===== src/rtl/ahb_grant_ctrl_if.sv =====
// Bus-side signal bundle of the AHB grant controller.
// Groups the master requests, transfer qualifiers, the find-first priority
// counter handshake and the registered grant outputs.
//   master : request/transfer side and priority counter result (drives requests)
//   slave  : grant controller side (drives pe_req and the grant outputs)
interface ahb_grant_ctrl_if #(
    parameter int unsigned N = 4
);
    localparam int unsigned LOGN = $clog2(N);

    logic [N-1:0]    HBUSREQ;
    logic [N-1:0]    HLOCK;
    logic [1:0]      HTRANS;
    logic [2:0]      HBURST;
    logic            HREADY;
    logic [N-1:0]    pe_req;
    logic [LOGN-1:0] pe_idx;
    logic            pe_valid;
    logic [N-1:0]    HGRANT;
    logic [LOGN-1:0] HMASTER;
    logic            HMASTLOCK;

    modport master (
        output HBUSREQ, HLOCK, HTRANS, HBURST, HREADY, pe_idx, pe_valid,
        input  pe_req, HGRANT, HMASTER, HMASTLOCK
    );

    modport slave (
        input  HBUSREQ, HLOCK, HTRANS, HBURST, HREADY, pe_idx, pe_valid,
        output pe_req, HGRANT, HMASTER, HMASTLOCK
    );
endinterface


===== src/rtl/ahb_grant_ctrl.sv =====
// Registered grant controller of the AHB arbiter.
// Presents the (optionally rotated) request vector to an external find-first
// priority counter, uses its idx/valid result in the same cycle, and holds the
// grant across fixed-length bursts and locked sequences.
//   HCLK   : clock, rising edge
//   HRESET : asynchronous reset, active-high
//   bus    : requests, transfer qualifiers, priority counter handshake,
//            registered HGRANT / HMASTER / HMASTLOCK
module ahb_grant_ctrl #(
    parameter int unsigned N              = 4,
    parameter int unsigned DEFAULT_MASTER = 0,
    parameter bit          RR             = 1'b0
) (
    input logic             HCLK,
    input logic             HRESET,
    ahb_grant_ctrl_if.slave bus
);
    localparam int unsigned LOGN = $clog2(N);
    localparam int unsigned REMW = 4;

    typedef enum logic [1:0] {
        S_IDLE     = 2'd0,
        S_OWN      = 2'd1,
        S_HANDOVER = 2'd2
    } state_t;

    state_t          state_q, state_d;
    logic [N-1:0]    grant_q, grant_d;
    logic [LOGN-1:0] master_q, master_d;
    logic            mastlock_q, mastlock_d;
    logic            lock_pend_q, lock_pend_d;
    logic [REMW-1:0] rem_q, rem_d;
    logic [LOGN-1:0] last_q, last_d;

    logic [LOGN:0]   start_c;
    logic [LOGN:0]   wsum_c;
    logic [LOGN-1:0] winner_c;
    logic [N-1:0]    req_rot_c;
    logic [N-1:0]    new_grant_c;
    logic            new_lock_c;
    logic [LOGN-1:0] grant_idx_c;
    logic [REMW-1:0] rem_upd_c;
    logic [REMW-1:0] burst_len_c;
    logic            owner_locked_c;
    logic            arb_c;

    // Rotation start: (last+1) mod N for round-robin, 0 for fixed priority.
    always_comb begin
        start_c = '0;
        if (RR) begin
            start_c = (LOGN+1)'(last_q) + (LOGN+1)'(1);
            if (start_c >= (LOGN+1)'(N)) start_c = start_c - (LOGN+1)'(N);
        end
    end

    // Request vector rotated right by start_c.
    always_comb begin
        logic [LOGN:0] sum;
        req_rot_c = '0;
        for (int i = 0; i < N; i++) begin
            sum = (LOGN+1)'(i) + start_c;
            if (sum >= (LOGN+1)'(N)) sum = sum - (LOGN+1)'(N);
            req_rot_c[i] = bus.HBUSREQ[sum[LOGN-1:0]];
        end
    end

    assign bus.pe_req = req_rot_c;

    // Undo the rotation on the priority counter result.
    always_comb begin
        wsum_c = {1'b0, bus.pe_idx} + start_c;
        if (wsum_c >= (LOGN+1)'(N)) wsum_c = wsum_c - (LOGN+1)'(N);
        winner_c = wsum_c[LOGN-1:0];
    end

    assign new_grant_c = bus.pe_valid ? (N'(1) << winner_c) : (N'(1) << DEFAULT_MASTER);
    assign new_lock_c  = bus.pe_valid & bus.HLOCK[winner_c];

    // Index of the current one-hot grant.
    always_comb begin
        grant_idx_c = '0;
        for (int i = 0; i < N; i++) begin
            if (grant_q[i]) grant_idx_c = LOGN'(i);
        end
    end

    // Remaining SEQ beats implied by the burst type of a NONSEQ.
    always_comb begin
        burst_len_c = '0;
        case (bus.HBURST)
            3'b000, 3'b001: burst_len_c = REMW'(0);
            3'b010, 3'b011: burst_len_c = REMW'(3);
            3'b100, 3'b101: burst_len_c = REMW'(7);
            3'b110, 3'b111: burst_len_c = REMW'(15);
            default:        burst_len_c = '0;
        endcase
    end

    // Beat accounting for the current address-phase owner.
    always_comb begin
        rem_upd_c = rem_q;
        if (bus.HREADY) begin
            case (bus.HTRANS)
                2'b10:   rem_upd_c = burst_len_c;
                2'b11:   rem_upd_c = (rem_q != '0) ? rem_q - REMW'(1) : '0;
                2'b00:   rem_upd_c = '0;
                default: rem_upd_c = rem_q;
            endcase
        end
    end

    assign owner_locked_c = bus.HLOCK[master_q] & bus.HBUSREQ[master_q];
    assign arb_c          = bus.HREADY & (rem_upd_c == '0) & ~owner_locked_c;

    // State register and output registers.
    always_ff @(posedge HCLK or posedge HRESET) begin
        if (HRESET) begin
            state_q     <= S_IDLE;
            grant_q     <= N'(1) << DEFAULT_MASTER;
            master_q    <= LOGN'(DEFAULT_MASTER);
            mastlock_q  <= 1'b0;
            lock_pend_q <= 1'b0;
            rem_q       <= '0;
            last_q      <= LOGN'(DEFAULT_MASTER);
        end else begin
            state_q     <= state_d;
            grant_q     <= grant_d;
            master_q    <= master_d;
            mastlock_q  <= mastlock_d;
            lock_pend_q <= lock_pend_d;
            rem_q       <= rem_d;
            last_q      <= last_d;
        end
    end

    // Next-state and next-output logic.
    always_comb begin
        state_d     = state_q;
        grant_d     = grant_q;
        master_d    = master_q;
        mastlock_d  = mastlock_q;
        lock_pend_d = lock_pend_q;
        rem_d       = rem_q;
        last_d      = last_q;
        case (state_q)
            S_IDLE, S_OWN: begin
                rem_d = rem_upd_c;
                if (arb_c) begin
                    grant_d     = new_grant_c;
                    lock_pend_d = new_lock_c;
                    if (new_grant_c != grant_q) begin
                        state_d = S_HANDOVER;
                    end else begin
                        // Same owner re-granted: HMASTER already matches, lock follows now.
                        mastlock_d = new_lock_c;
                        state_d    = bus.pe_valid ? S_OWN : S_IDLE;
                    end
                end
            end
            S_HANDOVER: begin
                if (bus.HREADY) begin
                    master_d   = grant_idx_c;
                    mastlock_d = lock_pend_q;
                    last_d     = grant_idx_c;
                    rem_d      = '0;
                    state_d    = S_OWN;
                end
            end
            default: state_d = S_IDLE;
        endcase
    end

    assign bus.HGRANT    = grant_q;
    assign bus.HMASTER   = master_q;
    assign bus.HMASTLOCK = mastlock_q;
endmodule


===== src/flat_wrapper.sv =====
// flat-port wrapper written by rule: the top's interface ports become plain ports
module ahb_grant_ctrl_flat 
#(
    parameter int unsigned N              = 4,
    parameter int unsigned DEFAULT_MASTER = 0,
    parameter bit          RR             = 1'b0
)
  (HCLK, HRESET, bus_HBUSREQ, bus_HLOCK, bus_HTRANS, bus_HBURST, bus_HREADY, bus_pe_idx, bus_pe_valid, bus_pe_req, bus_HGRANT, bus_HMASTER, bus_HMASTLOCK);
  ahb_grant_ctrl_if #(.N(N)) bus_i ();
  input logic HCLK;
  input logic HRESET;
  input wire logic [$bits(bus_i.HBUSREQ)-1:0] bus_HBUSREQ;
  input wire logic [$bits(bus_i.HLOCK)-1:0] bus_HLOCK;
  input wire logic [$bits(bus_i.HTRANS)-1:0] bus_HTRANS;
  input wire logic [$bits(bus_i.HBURST)-1:0] bus_HBURST;
  input wire logic [$bits(bus_i.HREADY)-1:0] bus_HREADY;
  input wire logic [$bits(bus_i.pe_idx)-1:0] bus_pe_idx;
  input wire logic [$bits(bus_i.pe_valid)-1:0] bus_pe_valid;
  output wire logic [$bits(bus_i.pe_req)-1:0] bus_pe_req;
  output wire logic [$bits(bus_i.HGRANT)-1:0] bus_HGRANT;
  output wire logic [$bits(bus_i.HMASTER)-1:0] bus_HMASTER;
  output wire logic [$bits(bus_i.HMASTLOCK)-1:0] bus_HMASTLOCK;
  assign bus_i.HBUSREQ = bus_HBUSREQ;
  assign bus_i.HLOCK = bus_HLOCK;
  assign bus_i.HTRANS = bus_HTRANS;
  assign bus_i.HBURST = bus_HBURST;
  assign bus_i.HREADY = bus_HREADY;
  assign bus_i.pe_idx = bus_pe_idx;
  assign bus_i.pe_valid = bus_pe_valid;
  assign bus_pe_req = bus_i.pe_req;
  assign bus_HGRANT = bus_i.HGRANT;
  assign bus_HMASTER = bus_i.HMASTER;
  assign bus_HMASTLOCK = bus_i.HMASTLOCK;
  ahb_grant_ctrl #(.N(N), .DEFAULT_MASTER(DEFAULT_MASTER), .RR(RR)) u_core (.HCLK(HCLK), .HRESET(HRESET), .bus(bus_i));
endmodule

===== config.mk =====
export PLATFORM = ihp-sg13g2
export DESIGN_NAME = ahb_grant_ctrl_flat
export DESIGN_NICKNAME = d
export VERILOG_FILES = /design/src/rtl/ahb_grant_ctrl_if.sv /design/src/rtl/ahb_grant_ctrl.sv /design/src/flat_wrapper.sv
export SDC_FILE = /design/constraint.sdc
export NUM_CORES = 1
export LEC_CHECK = 0
export BUFFER_PORTS_ARGS = -buffer_cell sg13g2_buf_2
export CAP_MARGIN = 20
export CORE_AREA = 18 18 81 84
export CTS_BUF_LIST = sg13g2_buf_2
export CTS_CLUSTER_DIAMETER = 120
export DETAILED_ROUTE_END_ITERATION = 7
export DIE_AREA = 0 0 99 102
export GPL_TIMING_DRIVEN = 0
export PLACE_DENSITY_LB_ADDON = 0.05
export SLEW_MARGIN = 20
export SYNTH_ARGS = -nofsm -noshare
export SYNTH_HDL_FRONTEND = slang
export SYNTH_SLANG_ARGS = --single-unit

===== constraint.sdc =====
create_clock -name HCLK -period 2.9 [get_ports HCLK]
set_input_delay 0 -clock HCLK [delete_from_list [all_inputs] [get_ports HCLK]]
set_output_delay 0 -clock HCLK [all_outputs]
set_load 0.01 [all_outputs]

# ---- Word level (Yosys, flattened, before mapping)
# Memories as Yosys holds them, arrays and structs flattened.
# Index checks and enable logic that the tools add are counted.
dict set report totals {
  ff_bits 14
  elab_cells 62
  rom_bits 32
  n_memories 1
  out_inout_bits 11
}
dict set report classes {
  bitwise 5
  order_cmp 3
  reduce_logical 11
  add_sub_neg 2
  shift 1
  muxes 25
  eq_ne 8
}
# memory words word_bits read_ports rd_ports_with_merged_regs wr line
set memory_table {}
lappend memory_table {{(name not given)} 8 4 1 0 0 ahb_grant_ctrl.sv:90} ;# case (bus.HBURST)
# operator count
set ops {}
lappend ops {{$mux 4} 4}
lappend ops {{$mux 2} 6}
lappend ops {{$pmux 4 s3} 1}
lappend ops {{$mux 1} 8}
lappend ops {{$pmux 4 s2} 1}
lappend ops {{$reduce_and 2->1} 4}
lappend ops {{$bmux 1 s2} 3}
lappend ops {{$eq 2x2->1 const B} 3}
lappend ops {{$lt 2x3->1 const B} 2}
lappend ops {{$and 1x1->1} 4}
lappend ops {{$logic_not 2->1} 2}
lappend ops {{$logic_not 4->1} 1}
lappend ops {{$ne 2x2->1 const B} 2}
lappend ops {{$ne 4x4->1} 1}
lappend ops {{$pmux 2 s2} 1}
lappend ops {{$reduce_and 4->1} 1}
lappend ops {{$reduce_bool 4->1} 1}
lappend ops {{$shl 1x2->4 const A} 1}
lappend ops {{$sub 4x1->4 const B} 1}
lappend ops {{$ge 2x3->1 const B} 1}
lappend ops {{$eq 2x1->1 const B} 1}
lappend ops {{$ne 2x1->1 const B} 1}
lappend ops {{$pmux 1 s2} 1}
lappend ops {{$reduce_bool 2->1} 1}
lappend ops {{other kinds (3)} 3}

# ---- Logic depth before layout (Yosys ltp)
# Gate-level depths: netlist of the first run.
dict set report depth {
  depth_word 9
  ltp_mapped 8
  mapped_depth_nobuf 6
}

# ---- Worst setup path before layout of the first run
# Ideal clock, no wire load.
dict set report synth_timing {
  path_kind {register -> register}
  from {register u_core.master_q[1] (netlist: u_core.bus.HMASTER[1])}
  to {register u_core.lock_pend_q}
  synth_period_minus_slack_ps 1225
  stages_incl_launch_ff 7
  setup_time_ps 123
  n_path_buf 1
  arrival_time_ps 1102
  t_required_ps 2777
  setup_slack_ps 1675
  cell_sequence {dfrbpq_1 inv_4 mux4_1 nand4_1 nor4_2 buf_8 mux2_2}
}
dict set report synth_via {
  elab_chain_cells 6
  elab_cells_between_ends 8
}
# element line
set synth_rtl {}
lappend synth_rtl {{start: declaration} ahb_grant_ctrl.sv:29} ;# logic [LOGN-1:0] master_q, master_d;
lappend synth_rtl {{start signal: assignment} ahb_grant_ctrl.sv:120} ;# master_q <= LOGN'(DEFAULT_MASTER);
lappend synth_rtl {{start signal: assignment} ahb_grant_ctrl.sv:128} ;# master_q <= master_d;
lappend synth_rtl {{$bmux 1 s2} ahb_grant_ctrl.sv:112} ;# assign owner_locked_c = bus.HLOCK[master_q] & bus.HBUSREQ[master_q];
lappend synth_rtl {{$mux 1 (not written as such)} ahb_grant_ctrl.sv:112}
lappend synth_rtl {{$and 1x1->1 *} ahb_grant_ctrl.sv:112}
lappend synth_rtl {{$not 1->1 *} ahb_grant_ctrl.sv:113} ;# assign arb_c = bus.HREADY & (rem_upd_c == '0) & ~owner_locked_c;
lappend synth_rtl {{$and 1x1->1 *} ahb_grant_ctrl.sv:113}
lappend synth_rtl {{$reduce_and 2->1 (no line) *} --}
lappend synth_rtl {{end signal: assignment} ahb_grant_ctrl.sv:130} ;# lock_pend_q <= lock_pend_d;
lappend synth_rtl {{end: declaration} ahb_grant_ctrl.sv:31} ;# logic lock_pend_q, lock_pend_d;
# Every way passes the cells marked *; elsewhere a longest branch is shown, timed or not. The select of a mux whose other input is x is not followed.
# A chain may end at the register's enable or synchronous reset.

# ---- Worst setup path in the final report of the first run
dict set report layout_timing {
  from {register u_core.rem_q[1]}
  to {register u_core.grant_q[2] (netlist: u_core.bus.HGRANT[2])}
}
dict set report layout_via {
  elab_chain_cells 8
  elab_cells_between_ends 9
}
# element line
set layout_rtl {}
lappend layout_rtl {{start: declaration} ahb_grant_ctrl.sv:32} ;# logic [REMW-1:0] rem_q, rem_d;
lappend layout_rtl {{start signal: assignment} ahb_grant_ctrl.sv:131} ;# rem_q <= rem_d;
lappend layout_rtl {{$sub 4x1->4 or $reduce_bool 4->1 (tied branches)} ahb_grant_ctrl.sv:105} ;# 2'b11: rem_upd_c = (rem_q != '0) ? rem_q - REMW'(1) : '0;
lappend layout_rtl {{$mux 4} ahb_grant_ctrl.sv:105}
lappend layout_rtl {{$pmux 4 s3} ahb_grant_ctrl.sv:103} ;# case (bus.HTRANS)
lappend layout_rtl {{$mux 4 *} ahb_grant_ctrl.sv:102} ;# if (bus.HREADY) begin
lappend layout_rtl {{$logic_not 4->1 *} ahb_grant_ctrl.sv:113}
lappend layout_rtl {{$and 1x1->1 * (2 in a row)} ahb_grant_ctrl.sv:113}
lappend layout_rtl {{$reduce_and 2->1 (no line) *} --}
lappend layout_rtl {{end signal: assignment} ahb_grant_ctrl.sv:119} ;# grant_q <= N'(1) << DEFAULT_MASTER;
lappend layout_rtl {{end signal: assignment} ahb_grant_ctrl.sv:127} ;# grant_q <= grant_d;
lappend layout_rtl {{end: declaration} ahb_grant_ctrl.sv:28} ;# logic [N-1:0] grant_q, grant_d;
# Every way passes the cells marked *; elsewhere a longest branch is shown, timed or not.

==> flow_summary_export.csv, run 1 <==
group,metric,value,unit
run_status,outcome,"finished, final reports clean",
timing,finalClockSkew,5.95,ps
worst_setup_path,critPathRequiredTime,2960,ps
worst_setup_path,worstRegToRegCells,8,
detailed_routing,wl_metal4,89,um
power_and_ir_drop,ir_worst_vdd,0.00219,V
detailed_routing,wl_per_cell,23.6,um
timing,fmax,633,MHz
placement,dpl.cell_count,155,
clocking,clock_latency,180,ps
grt,grt_max_degree,9,
detailed_routing,num_vias,982,
cells_and_area,seq_area,686,sq um
yosys,yosysWarnings,1,
detailed_routing,drt_iter0_drc,65,
clocking,cts-root-buf,"buf_2",
power_and_ir_drop,leakage,127,nW
placement,dp_hpwl,3040,um
cells_and_area,fin_nets,179,
cells_and_area,syn2layout_area_growth,16.5,%
floorplan,floorplan.rows,17,
clocking,path_clk_slew,90,ps
grt,antenna_found_initial,0,
yosys,synth.area.top_cells,"dfrbpq_1 (37%), o21ai_1 (8.9%), buf_8 (6.4%)",
yosys,synth_cell_type_count,30,
placement,portBuffers,24,
timing,hold_viol_final,0,
cells_and_area,fillers,245,
floorplan,core,4010,sq um
yosys,avgSynthCellArea,14.9,sq um
worst_setup_path,cp.arrival,1640,ps
run,drv_cap,0,
clocking,ctsHoldBuffers,0,
floorplan,die_w,99,um
yosys,syn-instance-count,123,
clocking,cts_buffers,3,
worst_hold_path,worstHoldStart,"bus_pe_idx[0]",
detailed_routing,firstDrtPassIters,4,
yosys,yosysTopAreaCell,"dfrbpq_1",
yosys,synth_most_common_cell,"o21ai_1",
floorplan,die_h,102,um
grt,overflow,0,
timing,rsz0062_at_grt,"false",
detailed_routing,via_per_inst,6.22,
power_and_ir_drop,power_density,371,nW/um^2
timing,period_share,0.544,
timing,period_needed,1580,ps
worst_setup_path,worstSetupEndpointType,"flop",
floorplan,taps,0,
timing,setup_tns,0,ps
timing,relSlewSlack,0.888,
grt,grt_pass1_vias,966,
worst_setup_path,worstSetupPathType,"flop to flop",
grt,grt_usage,0.0542,
timing,drv_fanout,0,
floorplan,initial_core_util,0.457,
floorplan,dieArea,10100,sq um
detailed_routing,drc,0,
worst_setup_path,crit_fanout,8,
worst_setup_path,r2r_slack,1320,ps
detailed_routing,metal2Wirelength,2060,um
yosys,synth_top_area_frac,0.374,
clocking,postCtsSetupBuffers,0,
placement,gp_congestion,0.566,
clocking,cts.sinks,14,
worst_setup_path,startpoint_type,"flop",
clocking,htreeDepth,1,
timing,finalSetupViolCount,0,
cells_and_area,antenna_cells,0,
timing,worstMarginPinSlew,280,ps
cells_and_area,fin_cells,158,
cells_and_area,multi_input_area,893,sq um
yosys,yosys-top-cells-count,"o21ai_1 (18), dfrbpq_1 (14), inv_1 (11), nand2_1 (11)",
yosys,yosys_most_used_dff,"dfrbpq_1",
yosys,ys_ff_latch,14,
worst_setup_path,reg2reg_to,"u_core.bus.HGRANT[2]$_DFFE_PP0P_",
floorplan,ioPinCount,30,
yosys,synth_nets,142,
yosys,seq_area_frac_synth,0.374,
detailed_routing,totalWireLength,3730,um
worst_hold_path,whs_path_depth,3,
cells_and_area,drive_gt1_frac,0.247,
worst_setup_path,reg2reg_from,"u_core.rem_q[1]$_DFFE_PP0P_",
detailed_routing,wl_metal3,1580,um
worst_hold_path,hp-class,"input port to flop",
timing,finalMaxSlewViolations,0,
yosys,synth_area,1830,sq um
clocking,cts_buffer_depth,2,
clocking,cts_tree,"done",
detailed_routing,ant_nets,0,
clocking,cts.repair.resized,0,
worst_hold_path,min_to,"u_core.bus.HGRANT[3]$_DFFE_PP0P_",
grt,grt_pass1_wl,6090,um
-- cells in the final DEF, fill, tap and decap left out, types with 5 or more instances in the layout --
cell,synthesis,layout
buf_8,5,5
buf_2,0,27
nand3_1,7,7
nand2_1,11,11
a21oi_1,8,8
o21ai_1,18,18
dfrbpq_1,14,14
nor3_1,8,8
inv_1,11,11
buf_1,6,14
-- report_power, final --
part	total, mW	internal, mW	switching, mW
logic	0.301	0.153	0.148
clock network	0.0615	0.0210	0.0405
registers	0.431	0.380	0.0510
-- worst max-delay path: stages, from the launching register on --
cell      delay [ps]
dfrbpq_1         250
nor3_1           140
or4_2            130
nand3b_1         120
nor4_2           300
buf_8            150
buf_1            170
nand4_1          150
o21ai_1           50
-- per-layer routing --
layer,up-vias,global-route usage,part of all wire
Metal4,0,0,0.024
Metal2,458,0.140,0.55
Metal5,-,0,0
Metal1,507,-,-
Metal3,17,0.0829,0.42
-- cells by family (layout without fill, tap and decap cells) --
logic type	after synthesis	in the layout	share of synthesized area
and+or+nand+nor	50	50	0.263
AOI/OAI and AO/OA	28	28	0.142
buffers and inverters	25	60	0.139
DFF	14	14	0.374
muxes	6	6	0.0822
-- through the flow --
| stage | utilization | hold WS [ps] | area (sq um) | power (mW) | setup slack, ps |
|---|---|---|---|---|---|
| 6_report | 0.533 | 10.7 | 2140 | 0.793 | 1320 |
| 3_3_place_gp | 0.511 | 167 | 2050 | 0.723 | 1570 |
| 5_1_grt | 0.533 | 13.9 | 2140 | 0.845 | 1190 |
| 3_5_place_dp | 0.526 | 194 | 2110 | 0.740 | 1370 |
| 4_1_cts | 0.533 | 13.8 | 2140 | 0.798 | 1340 |
| 2_1_floorplan | - | 66.9 | 1830 | 0.636 | 1680 |
-- state kept, by name, summed over array words and instances (netlist names) --
signal,cells
u_core.bus.HMASTLOCK,1
u_core.bus.HMASTER,2
u_core.state_q,2
u_core.bus.HGRANT,4
u_core.rem_q,4
u_core.lock_pend_q,1
-- final cells by class --
type	instances	area share
Buffer	12	0.0824
Clock buffer	3	0.0127
Inverter	13	0.0365
Multi-Input combinational cell	84	0.418
Sequential cell	14	0.321
Timing Repair Buffer	32	0.129
-- worst max path at each step --
stage | endpoint | from
after floorplan | u_core.lock_pend_q$_DFFE_PP0P_ | u_core.bus.HMASTER[1]$_DFFE_PP0P_
after global placement | u_core.lock_pend_q$_DFFE_PP0P_ | u_core.rem_q[1]$_DFFE_PP0P_
after detailed placement | u_core.bus.HGRANT[2]$_DFFE_PP0P_ | u_core.state_q[1]$_DFFE_PP0P_
after CTS | u_core.bus.HGRANT[2]$_DFFE_PP0P_ | u_core.rem_q[1]$_DFFE_PP0P_
after global routing | u_core.bus.HGRANT[2]$_DFFE_PP0P_ | u_core.rem_q[3]$_DFFE_PP0P_
final | u_core.bus.HGRANT[2]$_DFFE_PP0P_ | u_core.rem_q[1]$_DFFE_PP0P_
Power figures use the tool's default switching activity.
==> run 2, diff against run 1 <==
Settings changed: ABC_AREA from default to 1.
Clock period 2.9 ns to 1.7 ns, I/O delays scaled along.
==> run 2 against run 1 <==
Against the previous run: sequential share of layout area grew 0.70 points; maximum frequency up 14%; die area unchanged; worst setup slack worse by 1000 ps; critical path depth increased by 3; critical endpoint is now u_core.state_q[1]$_DFFE_PP0P_; largest cell class unchanged; largest power group unchanged.
==> flow_summary_export.csv, run 2 <==
group,metric,value,unit
worst_setup_path,slowest_stage,"dfrbpq_1",
grt,grt_max_degree,9,
floorplan,ioPinCount,30,
timing,fmax,724,MHz
cells_and_area,layout_common_cells,"nand2_1 (32), buf_2 (31), inv_1 (20)",
floorplan,dieArea,10100,sq um
grt,grt_pass1_vias,990,
yosys,yosys_most_used_dff,"dfrbpq_1",
timing,relSlewSlack,0.901,
floorplan,die_w,99,um
cells_and_area,fin_nets,197,
yosys,synthSimpleGateAreaFrac,0.335,
cells_and_area,fin_cells,176,
floorplan,initial_core_util,0.446,
worst_hold_path,worstHoldStart,"bus_pe_valid",
worst_setup_path,reg2reg_from,"u_core.rem_q[0]$_DFFE_PP0P_",
worst_setup_path,worstSetupEndpointType,"flop",
yosys,yosys-top-cells-count,"nand2_1 (32), inv_1 (20), dfrbpq_1 (14), o21ai_1 (14), nor2_1 (11)",
detailed_routing,drt_iter0_drc,36,
cells_and_area,drive_gt1_frac,0.284,
grt,overflow,0,
placement,portBuffers,28,
grt,grt_usage,0.0510,
detailed_routing,drc,0,
worst_setup_path,startpoint_type,"flop",
power_and_ir_drop,p_int,0.880,mW
power_and_ir_drop,p_comb_frac,0.369,
worst_hold_path,hp-class,"input port to flop",
run,drv_cap,0,
yosys,synth_top_area_frac,0.384,
clocking,clock_latency,180,ps
floorplan,die_h,102,um
worst_setup_path,r2r_slack,320,ps
detailed_routing,wl_per_cell,20.2,um
yosys,ys_ff_latch,14,
cells_and_area,antenna_cells,0,
clocking,postCtsSetupBuffers,0,
yosys,synth_nets,161,
power_and_ir_drop,power.total,1.29,mW
clocking,cts_tree,"done",
yosys,syn-instance-count,142,
placement,dpl.cell_count,173,
yosys,avgSynthCellArea,12.6,sq um
detailed_routing,totalWireLength,3560,um
worst_hold_path,whs_path_depth,3,
yosys,seq_area_frac_synth,0.384,
worst_setup_path,cp.arrival,1430,ps
floorplan,floorplan.rows,17,
yosys,synthMuxAreaShare,0,
cells_and_area,syn2layout_area_growth,17.0,%
detailed_routing,via_per_inst,5.59,
timing,finalSetupViolCount,0,
yosys,synth_compound_area_frac,0.146,
timing,finalClockSkew,9.83,ps
placement,dp_hpwl,2940,um
floorplan,core,4010,sq um
floorplan,taps,0,
run_status,outcome,"finished, final reports clean",
yosys,synth_comb_area_leader,"simple AND/OR/NAND/NOR gates",
timing,period_needed,1380,ps
timing,setup_tns,0,ps
yosys,synth_cell_type_count,20,
clocking,ctsHoldBuffers,0,
worst_setup_path,reg2reg_to,"u_core.state_q[1]$_DFFE_PP0P_",
cells_and_area,mostFrequentLayoutCell,"nand2_1",
power_and_ir_drop,switching_share,0.318,
yosys,yosysWarnings,1,
yosys,synth.area.top_cells,"dfrbpq_1 (38%), nand2_1 (13%), o21ai_1 (7.1%)",
cells_and_area,final_util,0.521,
worst_setup_path,crit_fanout,8,
clocking,path_clk_slew,90,ps
grt,grt_pass1_wl,5670,um
clocking,cts.repair.resized,0,
worst_hold_path,min_to,"u_core.bus.HGRANT[3]$_DFFE_PP0P_",
power_and_ir_drop,leakage,127,nW
worst_setup_path,critPathRequiredTime,1750,ps
power_and_ir_drop,p_seq_frac,0.550,
clocking,htreeDepth,1,
power_and_ir_drop,clkPwrFrac,0.081,
yosys,synthXorXnorAreaFrac,0.0406,
timing,period_share,0.813,
clocking,cts_buffer_depth,2,
worst_setup_path,slowest_delay,250,ps
timing,worstMarginPinSlew,247,ps
timing,drv_fanout,0,
detailed_routing,num_vias,984,
worst_setup_path,crit_chain,"nor2_2, nor2_1, nor2_1, nor2_1, a21oi_2, nand3_1, nor2_2, nand2_2, buf_8, buf_1, o21ai_1",
power_and_ir_drop,ir_worst_vdd,0.00492,V
timing,rsz0062_at_grt,"false",
timing,finalMaxSlewViolations,0,
clocking,cts.sinks,14,
clocking,cts_buffers,3,
clocking,cts-root-buf,"buf_2",
yosys,synth_most_common_cell,"nand2_1",
worst_setup_path,worstSetupPathType,"flop to flop",
worst_setup_path,worstRegToRegCells,11,
yosys,synth_area,1790,sq um
yosys,yosysTopAreaCell,"dfrbpq_1",
detailed_routing,ant_nets,0,
placement,post-place-ws,356,ps
worst_setup_path,path_common_cell,"nor2_1",
placement,gp_congestion,0.455,
detailed_routing,firstDrtPassIters,4,
power_and_ir_drop,power.switching,0.411,mW
timing,fin_ws,318,ps
timing,hold_viol_final,0,
grt,antenna_found_initial,0,
power_and_ir_drop,power_density,618,nW/um^2
[run 2: cell families after synthesis]
kind of cell    Yosys count
flops                    14
xor+xnor                  5
compound gates           27
buf+inv                  26
simple gates             70
[run 2: worst max-delay path, delay by kind of cell, from the launching register on]
family | cells | cell delay [ps]
simple gates | 7 | 600
flops | 1 | 250
buf+inv | 2 | 240
compound gates | 2 | 180
[run 2: area by class of cell]
type | count | area, sq um
fill | 255 | 1920
multi-input combinational | 102 | 933
buffer | 5 | 52.6
inverter | 21 | 116
clock buffer | 3 | 27.2
timing repair buffer | 31 | 276
sequential | 14 | 686
[run 2: power by group through the flow]
stage / clock network (mW) / logic (mW) / registers, mW
3_3_place_gp: 0 / 0.465 / 0.719
2_1_floorplan: 0 / 0.330 / 0.716
6_report: 0.105 / 0.476 / 0.710
3_5_place_dp: 0 / 0.478 / 0.723
5_1_grt: 0.120 / 0.545 / 0.720
4_1_cts: 0.110 / 0.482 / 0.710
[run 2: worst max-delay path by stage]
stage	to	from	cells past startpoint	slack, ps
3_3_place_gp	u_core.state_q[1]$_DFFE_PP0P_	u_core.rem_q[0]$_DFFE_PP0P_	10	530
3_5_place_dp	u_core.bus.HGRANT[2]$_DFFE_PP0P_	u_core.rem_q[0]$_DFFE_PP0P_	11	360
4_1_cts	u_core.state_q[1]$_DFFE_PP0P_	u_core.rem_q[0]$_DFFE_PP0P_	11	320
6_report	u_core.state_q[1]$_DFFE_PP0P_	u_core.rem_q[0]$_DFFE_PP0P_	11	320
2_1_floorplan	u_core.bus.HGRANT[2]$_DFFE_PP0P_	u_core.rem_q[0]$_DFFE_PP0P_	10	660
5_1_grt	u_core.bus.HGRANT[1]$_DFFE_PP0P_	u_core.rem_q[0]$_DFFE_PP0P_	11	170
[run 2: metrics by stage]
stage,instance area [sq um],hold WS (ps)
global route,2090,26.1
detailed placement,2060,194
CTS,2090,25.4
floorplan,1790,66.9
finish,2090,37.4
global placement,2040,190
[run 2: per-layer routing]
metal,routed length [um],global-route usage,share of wire,vias to the layer above
Metal1,-,-,-,525
Metal4,115,0,0.032,0
Metal3,1400,0.0710,0.39,25
Metal2,2040,0.140,0.57,434
Metal5,0,0,0,-
==> run 3, diff against run 2 <==
Clock period 1.7 ns to 1.4 ns, I/O delays scaled along.
==> run 3 against run 2 <==
Against the previous run: combinational power increased by 32%; core utilization grew 1.3 points; power increased by 25%; via count rose by 0.41%; critical path type unchanged; largest power group unchanged.
==> flow_summary_export.csv, run 3 (synthesized netlist as in run 2, its figures left out) <==
group,metric,value,unit
run_status,outcome,"finished, final reports clean",
detailed_routing,firstDrtPassIters,4,
floorplan,die_w,99,um
detailed_routing,wl_per_cell,20.0,um
clocking,cts_tree,"done",
cells_and_area,layout_common_cells,"nand2_1 (32), buf_2 (32), inv_1 (20)",
worst_setup_path,slowest_stage,"dfrbpq_2",
worst_setup_path,slowest_delay,220,ps
clocking,cts.sinks,14,
worst_setup_path,startpoint_type,"flop",
floorplan,initial_core_util,0.446,
timing,finalMaxSlewViolations,0,
timing,worstMarginPinSlew,240,ps
grt,grt_usage,0.0510,
timing,setup_tns,0,ps
worst_setup_path,r2r_slack,120,ps
grt,overflow,0,
timing,drv_fanout,0,
timing,hold_viol_final,0,
cells_and_area,fin_nets,203,
cells_and_area,drive_gt1_frac,0.297,
worst_setup_path,path_common_cell,"nor2_1",
worst_setup_path,cp.arrival,1340,ps
worst_setup_path,crit_chain,"nor2_2, nor2_1, nor2_1, nor2_1, a21oi_2, nand3_1, nor2_2, nand2_2, buf_8, buf_2, o21ai_1",
clocking,htreeDepth,1,
detailed_routing,totalWireLength,3640,um
cells_and_area,final_cell_area,2140,sq um
worst_hold_path,hp-class,"input port to flop",
clocking,cts-root-buf,"buf_2",
timing,period_needed,1280,ps
timing,fmax,779,MHz
placement,portBuffers,28,
grt,grt_pass1_wl,5670,um
grt,grt_max_degree,9,
detailed_routing,via_per_inst,5.43,
cells_and_area,syn2layout_area_growth,19.8,%
cells_and_area,fillers,250,
floorplan,die_h,102,um
floorplan,dieArea,10100,sq um
clocking,clock_latency,180,ps
placement,gp_congestion,0.455,
power_and_ir_drop,leakage,125,nW
grt,antenna_found_initial,0,
detailed_routing,drc,0,
power_and_ir_drop,ir_worst_vdd,0.00598,V
floorplan,floorplan.rows,17,
detailed_routing,num_vias,988,
worst_setup_path,critPathRequiredTime,1450,ps
run,drv_cap,0,
grt,grt_pass1_vias,990,
floorplan,taps,0,
power_and_ir_drop,power_density,753,nW/um^2
placement,dp_hpwl,2940,um
placement,dpl-instance-area,2060,sq um
worst_setup_path,worstSetupEndpointType,"flop",
timing,finalSetupViolCount,0,
clocking,path_clk_slew,90,ps
timing,finalClockSkew,9.00,ps
clocking,ctsHoldBuffers,0,
detailed_routing,drt_iter0_drc,32,
floorplan,ioPinCount,30,
timing,relSlewSlack,0.904,
cells_and_area,antenna_cells,0,
timing,period_share,0.917,
worst_setup_path,worstSetupPathType,"flop to flop",
clocking,cts_buffer_depth,2,
clocking,cts_buffers,3,
floorplan,core,4010,sq um
detailed_routing,ant_nets,0,
worst_setup_path,crit_fanout,8,
## run 3: changes by cell type in the layout (fill, tap and decap cells not counted), sizes merged
cell / previous run / this run
buf: 39 / 45
## run 3: critical path: cells and delay by family, from the launching register on
kind	cells	cell delay (ps)
and+or+nand+nor	7	580
DFF	1	220
buffers and inverters	2	220
AOI/OAI and AO/OA	2	170
## run 3: layer usage
metal	wire length, um	global-route usage
Metal5	0	0
Metal2	2160	0.140
Metal3	1410	0.0710
Metal4	65	0
## run 3: stage by stage
stage          power [mW]  hold WS (ps)   util  instances  setup WS, ps
6_report             1.61          41.2  0.534        182           117
3_3_place_gp         1.44           190  0.509        170           230
2_1_floorplan        1.27          66.9      -        142           362
3_5_place_dp         1.46           194  0.514        173          55.9
4_1_cts              1.58          25.4  0.521        176          23.1
5_1_grt              1.73          26.1  0.534        182         -4.58
## run 3: final timing paths
path / from / depth (start not counted) / end
setup / recovery: u_core.rem_q[0]$_DFFE_PP0P_ / 11 / u_core.state_q[1]$_DFFE_PP0P_
hold / removal: bus_pe_valid / 3 / u_core.bus.HGRANT[3]$_DFFE_PP0P_
setup reg to reg: u_core.rem_q[0]$_DFFE_PP0P_ / 11 / u_core.state_q[1]$_DFFE_PP0P_
hold reg to reg: u_core.lock_pend_q$_DFFE_PP0P_ / 2 / u_core.lock_pend_q$_DFFE_PP0P_
max in group asynchronous: HRESET / 3 / u_core.bus.HGRANT[0]$_DFFE_PP1P_
min in group asynchronous: HRESET / 3 / u_core.state_q[0]$_DFFE_PP0P_
## run 3: layout make-up
type	count	area, sq um	area share
buffer	5	52.6	0.0246
clock buffer	3	27.2	0.0127
timing repair buffer	37	321	0.150
sequential	14	691	0.323
inverter	21	116	0.0542
multi-input combinational	102	933	0.436
## run 3: report_power, final
part	switching (mW)	internal (mW)	total [mW]
sequential	0.0870	0.772	0.859
combinational	0.341	0.285	0.627
clock	0.0832	0.0434	0.127
## run 3: what timing repair did
action | in CTS | in global routing
setup buffers | 0 | 6
endpoints found under the setup margin | 0 | 5
resized for setup | 0 | 4
